**config.mk**
```make
export PLATFORM = ihp-sg13g2
export DESIGN_NAME = sv_mm_iter
export DESIGN_NICKNAME = d
export VERILOG_FILES = /design/src/rtl/sv_mm_iter.sv
export SDC_FILE = /design/constraint.sdc
export NUM_CORES = 2
export LEC_CHECK = 0
export ABC_AREA = 1
export BUFFER_PORTS_ARGS = -buffer_cell sg13g2_buf_2
export CAP_MARGIN = 10
export CELL_PAD_IN_SITES_DETAIL_PLACEMENT = 1
export CELL_PAD_IN_SITES_GLOBAL_PLACEMENT = 2
export CORE_MARGIN = 22
export CORE_UTILIZATION = 34
export DETAILED_ROUTE_END_ITERATION = 6
export GPL_TIMING_DRIVEN = 0
export PLACE_DENSITY = 0.77
export RECOVER_POWER = 100
export SLEW_MARGIN = 10
export SYNTH_ARGS = -nofsm -noshare
export SYNTH_HDL_FRONTEND = slang
export SYNTH_SLANG_ARGS = --single-unit
```
**constraint.sdc**
```tcl
create_clock -name clk_i -period 6.7 [get_ports clk_i]
set_input_delay 1.34 -clock clk_i [delete_from_list [all_inputs] [get_ports clk_i]]
set_output_delay 1.34 -clock clk_i [all_outputs]
set_load 0.02 [all_outputs]
```
**src/rtl/sv_mm_iter.sv**
```systemverilog
// sv_mm_iter: iterative MSB-first interleaved modular multiplier, z = x*y mod q.
// Optional leading-zero skip of y when SV_MM_ITER_SKIP_LZ_EN is defined.
module sv_mm_iter #(
  parameter int DATA_WIDTH = 128,
  parameter int STEPS      = 1
) (
  input  logic                  clk_i,
  input  logic                  arstn_i,
  input  logic                  in_valid_i,
  output logic                  in_ready_o,
  input  logic [DATA_WIDTH-1:0] q_i,
  input  logic [DATA_WIDTH-1:0] x_i,
  input  logic [DATA_WIDTH-1:0] y_i,
  output logic                  out_valid_o,
  input  logic                  out_ready_i,
  output logic [DATA_WIDTH-1:0] z_o
);

  localparam int N  = DATA_WIDTH / STEPS;
  localparam int CW = $clog2(N + 1);
  localparam logic [CW-1:0] NCNT = CW'(N);

  typedef enum logic [1:0] {
    IDLE,
    RUN,
    DONE
  } state_e;

  if (DATA_WIDTH % STEPS != 0) begin : g_chk
    $error("sv_mm_iter: STEPS must divide DATA_WIDTH");
  end

  state_e                state_q, state_d;
  logic [DATA_WIDTH-1:0] q_q, q_d;
  logic [DATA_WIDTH-1:0] x_q, x_d;
  logic [DATA_WIDTH-1:0] y_q, y_d;
  logic [DATA_WIDTH-1:0] z_q, z_d;
  logic [DATA_WIDTH-1:0] zo_q, zo_d;
  logic [CW-1:0]         cnt_q, cnt_d;

  logic [DATA_WIDTH-1:0] zc;
  logic [DATA_WIDTH-1:0] y_load;
  logic [CW-1:0]         cnt_load;

  // one double-and-conditional-add step, each in DATA_WIDTH+1 bits
  function automatic logic [DATA_WIDTH-1:0] mm_step(
    input logic [DATA_WIDTH-1:0] z,
    input logic [DATA_WIDTH-1:0] x,
    input logic [DATA_WIDTH-1:0] q,
    input logic                  b
  );
    logic [DATA_WIDTH:0] d;
    d = {z, 1'b0};
    if (d >= {1'b0, q}) d = d - {1'b0, q};
    if (b) begin
      d = {1'b0, d[DATA_WIDTH-1:0]} + {1'b0, x};
      if (d >= {1'b0, q}) d = d - {1'b0, q};
    end
    return d[DATA_WIDTH-1:0];
  endfunction

  always_comb begin
    zc = z_q;
    for (int i = 0; i < STEPS; i++) begin
      zc = mm_step(zc, x_q, q_q, y_q[DATA_WIDTH-1-i]);
    end
  end

`ifdef SV_MM_ITER_SKIP_LZ_EN
  logic [CW-1:0] lz;
  logic          found;

  // leading zero STEPS-bit chunks contribute nothing while z is still 0
  always_comb begin
    lz    = '0;
    found = 1'b0;
    for (int i = N - 1; i >= 0; i--) begin
      if (!found) begin
        if (y_i[i*STEPS +: STEPS] == '0) lz = lz + CW'(1);
        else found = 1'b1;
      end
    end
    y_load   = y_i << (int'(lz) * STEPS);
    cnt_load = (lz == NCNT) ? CW'(1) : NCNT - lz;
  end
`else
  always_comb begin
    y_load   = y_i;
    cnt_load = NCNT;
  end
`endif

  always_comb begin
    state_d = state_q;
    q_d     = q_q;
    x_d     = x_q;
    y_d     = y_q;
    z_d     = z_q;
    zo_d    = zo_q;
    cnt_d   = cnt_q;
    unique case (state_q)
      IDLE: begin
        if (in_valid_i) begin
          q_d     = q_i;
          x_d     = x_i;
          y_d     = y_load;
          z_d     = '0;
          cnt_d   = cnt_load;
          state_d = RUN;
        end
      end
      RUN: begin
        z_d   = zc;
        y_d   = y_q << STEPS;
        cnt_d = cnt_q - CW'(1);
        if (cnt_q == CW'(1)) begin
          zo_d    = zc;
          state_d = DONE;
        end
      end
      DONE: begin
        if (out_ready_i) state_d = IDLE;
      end
      default: state_d = IDLE;
    endcase
  end

  always_ff @(posedge clk_i or negedge arstn_i) begin
    if (!arstn_i) begin
      state_q <= IDLE;
      q_q     <= '0;
      x_q     <= '0;
      y_q     <= '0;
      z_q     <= '0;
      zo_q    <= '0;
      cnt_q   <= '0;
    end else begin
      state_q <= state_d;
      q_q     <= q_d;
      x_q     <= x_d;
      y_q     <= y_d;
      z_q     <= z_d;
      zo_q    <= zo_d;
      cnt_q   <= cnt_d;
    end
  end

  assign in_ready_o  = (state_q == IDLE);
  assign out_valid_o = (state_q == DONE);
  assign z_o         = zo_q;

endmodule

```
* After elaboration in Yosys (flattened, before gate mapping)
Index checks and enable logic that the tools add are counted.
W data, S select, Z words.
** Word-level totals
- Register bits after elaboration :: 650
- Bits in latches :: 0
- RAM bits :: 0
- Bits in read-only memories :: 0
- Output and inout port bits :: 130
- Word-level logic and storage cells :: 38
- Memories kept :: 0
** Cells by class
- Add/subtract/negate cells :: 4
- $mul :: 0
- Divide/modulo/power cells :: 0
- Magnitude comparators :: 2
- Eq/ne operators :: 6
- Shift operators :: 0
- Multiplexer cells :: 13
- Bitwise gates (word level) :: 0
- Reductions and logical operators :: 6
** Operators by type and width (number)
- $mux W128 :: 5
- $pmux W128 S2 :: 2
- $ge A129 B128 Y1 :: 2
- $sub A128 B128 Y128 :: 2
- $add A128 B128 Y129 :: 1
- $pmux W8 S2 :: 1
- $eq A8 B1 Y1 const B :: 1
- $mux W8 :: 1
- $sub A8 B1 Y8 const B :: 1
- $mux W2 :: 3
- $pmux W2 S3 :: 1
- $reduce_and A2 Y1 :: 3
- $ne A2 B2 Y1 const B :: 2
- $reduce_and A3 Y1 :: 1
- $eq A2 B1 Y1 const B :: 1
- $eq A2 B2 Y1 const B :: 1
- $logic_not A2 Y1 :: 1
- $ne A2 B1 Y1 const B :: 1
- $reduce_bool A2 Y1 :: 1

* Longest topological paths before layout
- Word-level depth :: 7
- Mapped depth :: 102

* Worst setup path after synthesis
OpenSTA, ideal clock, no wires.
- Path kind :: register to register
- From :: register q_q[44]
- To :: register zo_q[14] (netlist: z_o[14])
- Arrival :: 5.649 ns
- Path slack :: 0.934 ns
- Stages on the path, launching flop included :: 86
- Path buffers :: 6
- Cells stage by stage :: dfrbpq_1 inv_16 nand2_2 nand2_2 nor2_1 inv_4 nor2_2 nand2_2 nor2_2 nor2b_1 nand4_1 and2_1 buf_8 nand2_2 buf_8 nand2_2 nor2_2 a21oi_2 (+50 left out) nand2_2 nand2_2 nand2_2 nand2_2 nand2_2 nand2_2 nand2_2 nand3_1 buf_4 nand2_2 buf_16 buf_16 buf_16 nand2_2 nand3_1 o21ai_1 nand2_2 nand2_2
** On the way
- Longest elaborated chain between the ends :: 6
** Ends and longest elaborated chain
- start: declaration :: line 34 : logic [DATA_WIDTH-1:0] q_q, q_d;
- start signal: assignment :: line 139 : q_q <= q_d;
- $sub A128 B128 Y128 / $ge A129 B128 Y1 (equally long branches) :: line 54 : if (d >= {1'b0, q}) d = d - {1'b0, q};
- $mux W128 :: line 54
- $add A128 B128 Y129 :: line 56 : d = {1'b0, d[DATA_WIDTH-1:0]} + {1'b0, x};
- $ge A129 B128 Y1 / $sub A128 B128 Y128 (equally long branches) :: line 57 : if (d >= {1'b0, q}) d = d - {1'b0, q};
- $mux W128 :: line 57
- $mux W128 * :: line 55 : if (b) begin
- end signal: assignment :: line 143 : zo_q <= zo_d;
- end: declaration :: line 38 : logic [DATA_WIDTH-1:0] zo_q, zo_d;
Mark *: on every way between the ends. The rest lies on a longest branch, timed or not.
A chain may end at the register's enable or synchronous reset.

* Worst setup path in the final report
- From :: register z_q[77]
- To :: register z_q[83]
** On the way
- Longest elaborated chain between the ends :: 7
** Ends and longest elaborated chain
- start: declaration :: line 37 : logic [DATA_WIDTH-1:0] z_q, z_d;
- start signal: assignment :: line 142 : z_q <= z_d;
- $sub A128 B128 Y128 / $ge A129 B128 Y1 (equally long branches) :: line 54
- $mux W128 * :: line 54
- $add A128 B128 Y129 :: line 56
- $sub A128 B128 Y128 / $ge A129 B128 Y1 (equally long branches) :: line 57
- $mux W128 :: line 57
- $mux W128 * :: line 55
- $pmux W128 S2 * :: line 101 : unique case (state_q)
Marks and branches as above.

==> results.md <==
* Status: finished, violations left
* Failing checks: fanout limit, setup timing
* CTS tree: built
* Syn_area_per_cell at 12.3 sq um
* Synth cell types at 43
* Slowest stage cell, crit path: dfrbpq_1
* Final-layout fill cell count at 23,800
* First-pass GRT wire length at 522 mm
* Layout cell share with drive strength beyond 1 at 28.8%
* Largest net degree at the start of global routing at 17
* Critical path's top delay family: buffers and inverters
* Synth area leader: dfrbpq_1
* Avg Vias per Cell at 5.86
* Metal4 wire len at 14.1 mm
* Metal3 routed WL at 169 mm
* Final setup fails at 256
* Most common cell on crit path: buf_1
* Nets at 10,900
* Cts hold-fix bufs at 0
* Sequential area share after synthesis at 29.2%
* Max-slew headroom at 61.3%
* Hold Fails Final Rpt at 0
* Core Area at 319,000 sq um
* GPL Wtd Cong at 0.513
* DR top layer: Metal5
* Number of port buffers at 517
* Vias at 61,900
* Remaining global-route overflow at 0
* Total GRT Usage at 12.5%
* CTS Buffer Depth at 3
* Vias in the first global route at 64,000
* Worst hold path cell count at 2
* Metal2 Wirelength at 194 mm
* Length in cells of the worst reg-to-reg path at 97
* Slew Viols, Final at 0
* Worst-skew pair later-pin latency at 0.40 ns
* Crit path launch type: flip-flop
* Mapped cell area at 109,000 sq um
* Buf+Inv Stages, Crit Path at 55
* Clock transition at path regs at 0.03 ns
* Die X-Extent at 610 um
* Routed Antenna Nets at 0
* Drt first pass iters at 5
* HPWL after DPL at 309 mm
* Crit path kind: flip-flop to flip-flop
* Prevailing post-synth register cell: dfrbpq_1
* Worst Tran Pin Value at 0.970 ns
* Crit path time final at 8.43 ns
* Fmax at 0.119 GHz
* Area Overhead vs Synth at 20.2%
* Full die area at 372,000 sq um
* Yosys top cell area share at 29.2%
* Clock sinks at 650
* Worst setup slack after layout at -1.73 ns
* RSZ-0062 raised after global routing: true
* Period Utilization, post-route at 126%
* TAP cells at 0
* Total negative slack at -404.18 ns
* Initial antenna violation count at 7
* Crit path required time at 6.98 ns
* Total clock buffers created by CTS at 99
* Wire per inst at 35.7 um
* Mapped Cells at 8,833
* Yosys warns at 1
* CTS root buffer: buf_16
* Max_cap viols at 0
* Non-Filler Instances at 10,600
* H-tree depth reported by CTS at 4
* Starting Density at 34.2%
* Area contributors post-synth: dfrbpq_1 29%, nand2_1 11%, nand2_2 10%
* N_diodes at 0
* Critical Path AT at 8.71 ns
* Clock Skew at 0.0281 ns
* CP max stage delay at 0.21 ns
* Die H at 610 um
* Initial DRC Count at 3,091
* Placed cells at 9,697
* Num rows at 149
* Syn_nets at 9,221
* Final wirelength at 377 mm
* Max-fanout violation count at 1
* Seq cells post-synth at 650
* Crit Path Max Fanout at 8
* Drt drc at 0
* # IOs at 518
* Setup crit end kind: flip-flop
* Hold crit path type: flip-flop to flip-flop
* WP depth at 97
## per-stage QoR
stage	cell area [sq um]	util (%)	hold slack, ns	setup slack (ns)
floorplan	109000	-	0.275	0.934
global placement	114000	35.7	0.284	-4.35
detailed placement	116000	36.5	0.284	-7.21
CTS	129000	40.4	0.293	-1.02
global route	131000	41.1	0.311	-2.19
finish	131000	41.1	0.288	-1.73
## worst min-delay path, cell delays in order (launching register included)
cell and delay, ns:
dfrbpq_1 0.17, nand2_1 0.04, nand2_1 0.04
## cell usage in the layout (no fill, tap or decap), types with 33 or more instances in the layout
cell type	n
nor2_2	392
inv_1	940
buf_2	474
buf_8	78
nand2_2	1226
nor2b_1	101
xnor2_1	269
inv_2	228
a21oi_2	80
and2_1	46
nand2_1	1472
a21oi_1	701
a21o_1	50
nand2b_1	163
o21ai_1	486
xor2_1	92
buf_1	1157
buf_16	303
nand2b_2	43
dfrbpq_1	620
mux2_1	61
nor2b_2	36
inv_4	66
buf_4	47
nor2_1	960
nor3_1	33
nand3_1	295
## flip-flops by register name, summed over array words and instances (netlist names)
name and count:
x_q 128, y_q 128, state_q 2, z_o 128
cnt_q 8, q_q 128, z_q 128
## per-layer routing
| layer | vias to the layer above | track usage, % |
|---|---|---|
| Metal4 | 26 | 0.392 |
| Metal1 | 31200 | - |
| Metal2 | 29300 | 29.9 |
| Metal3 | 1343 | 20.7 |
| Metal5 | - | 0 |
## cell families after synthesis
logic type	after synthesis	share of synthesized area, %
AOI/OAI and AO/OA	1349	11.7
xor gates and xnor gates	361	4.81
buffers and inverters	1581	14.8
DFF	650	29.2
muxes	67	1.13
and+or+nand+nor	4825	38.4
## synth_stat cells (14+ instances only)
cell and instances:
xor2_1 92, nand2_2 1047, a21o_1 51, nand2b_2 40, a21oi_1 746, nor2b_1 106
inv_2 207, nor3_1 40, nor2b_2 31, mux2_1 61, o21ai_1 486, nand4_1 23
nor2_2 306, nand3_1 295, nand2b_1 166, buf_4 21, buf_8 50, a221oi_1 15
dfrbpq_1 650, nand2_1 1651, buf_1 119, a21oi_2 35, nor2_1 1046, inv_4 61
xnor2_1 269, buf_16 131, buf_2 14, inv_1 963, and2_1 47
## worst paths after layout
path / from / endpoint / slack, ns
hold / removal: z_o[57] / z_o[57] / 0.29
setup reg to reg: z_q[77] / z_q[83] / -1.73
max in group asynchronous: arstn_i / z_q[61] / 3.53
hold reg to reg: z_o[57] / z_o[57] / 0.29
min in group asynchronous: arstn_i / z_o[108] / 1.82
setup / recovery: z_q[77] / z_q[83] / -1.73
## timing repair
item                                   in CTS  in global routing
cloned                                      0                  0
pin swaps                                 251                149
endpoints found under the hold margin       0                  0
setup endpoints to repair                 256                256
gates resized for setup                   541                156
setup buffers                             502                292
## layout make-up
| cell class | count | area [sq um] | share of cell area [%] |
|---|---|---|---|
| plain buffers | 326 | 8220 | 6.28 |
| clock buffers | 114 | 5150 | 3.93 |
| clock inverters | 3 | 16.3 | 0.0125 |
| inverters | 1244 | 7730 | 5.90 |
| multi-input cells | 6602 | 62300 | 47.6 |
| flip-flops and latches | 650 | 31900 | 24.4 |
| repair buffers | 1622 | 15600 | 11.9 |
Power is left out: the tool's default activity adds up to more than one toggle a clock period on the data nets, which glitch-free logic cannot reach.
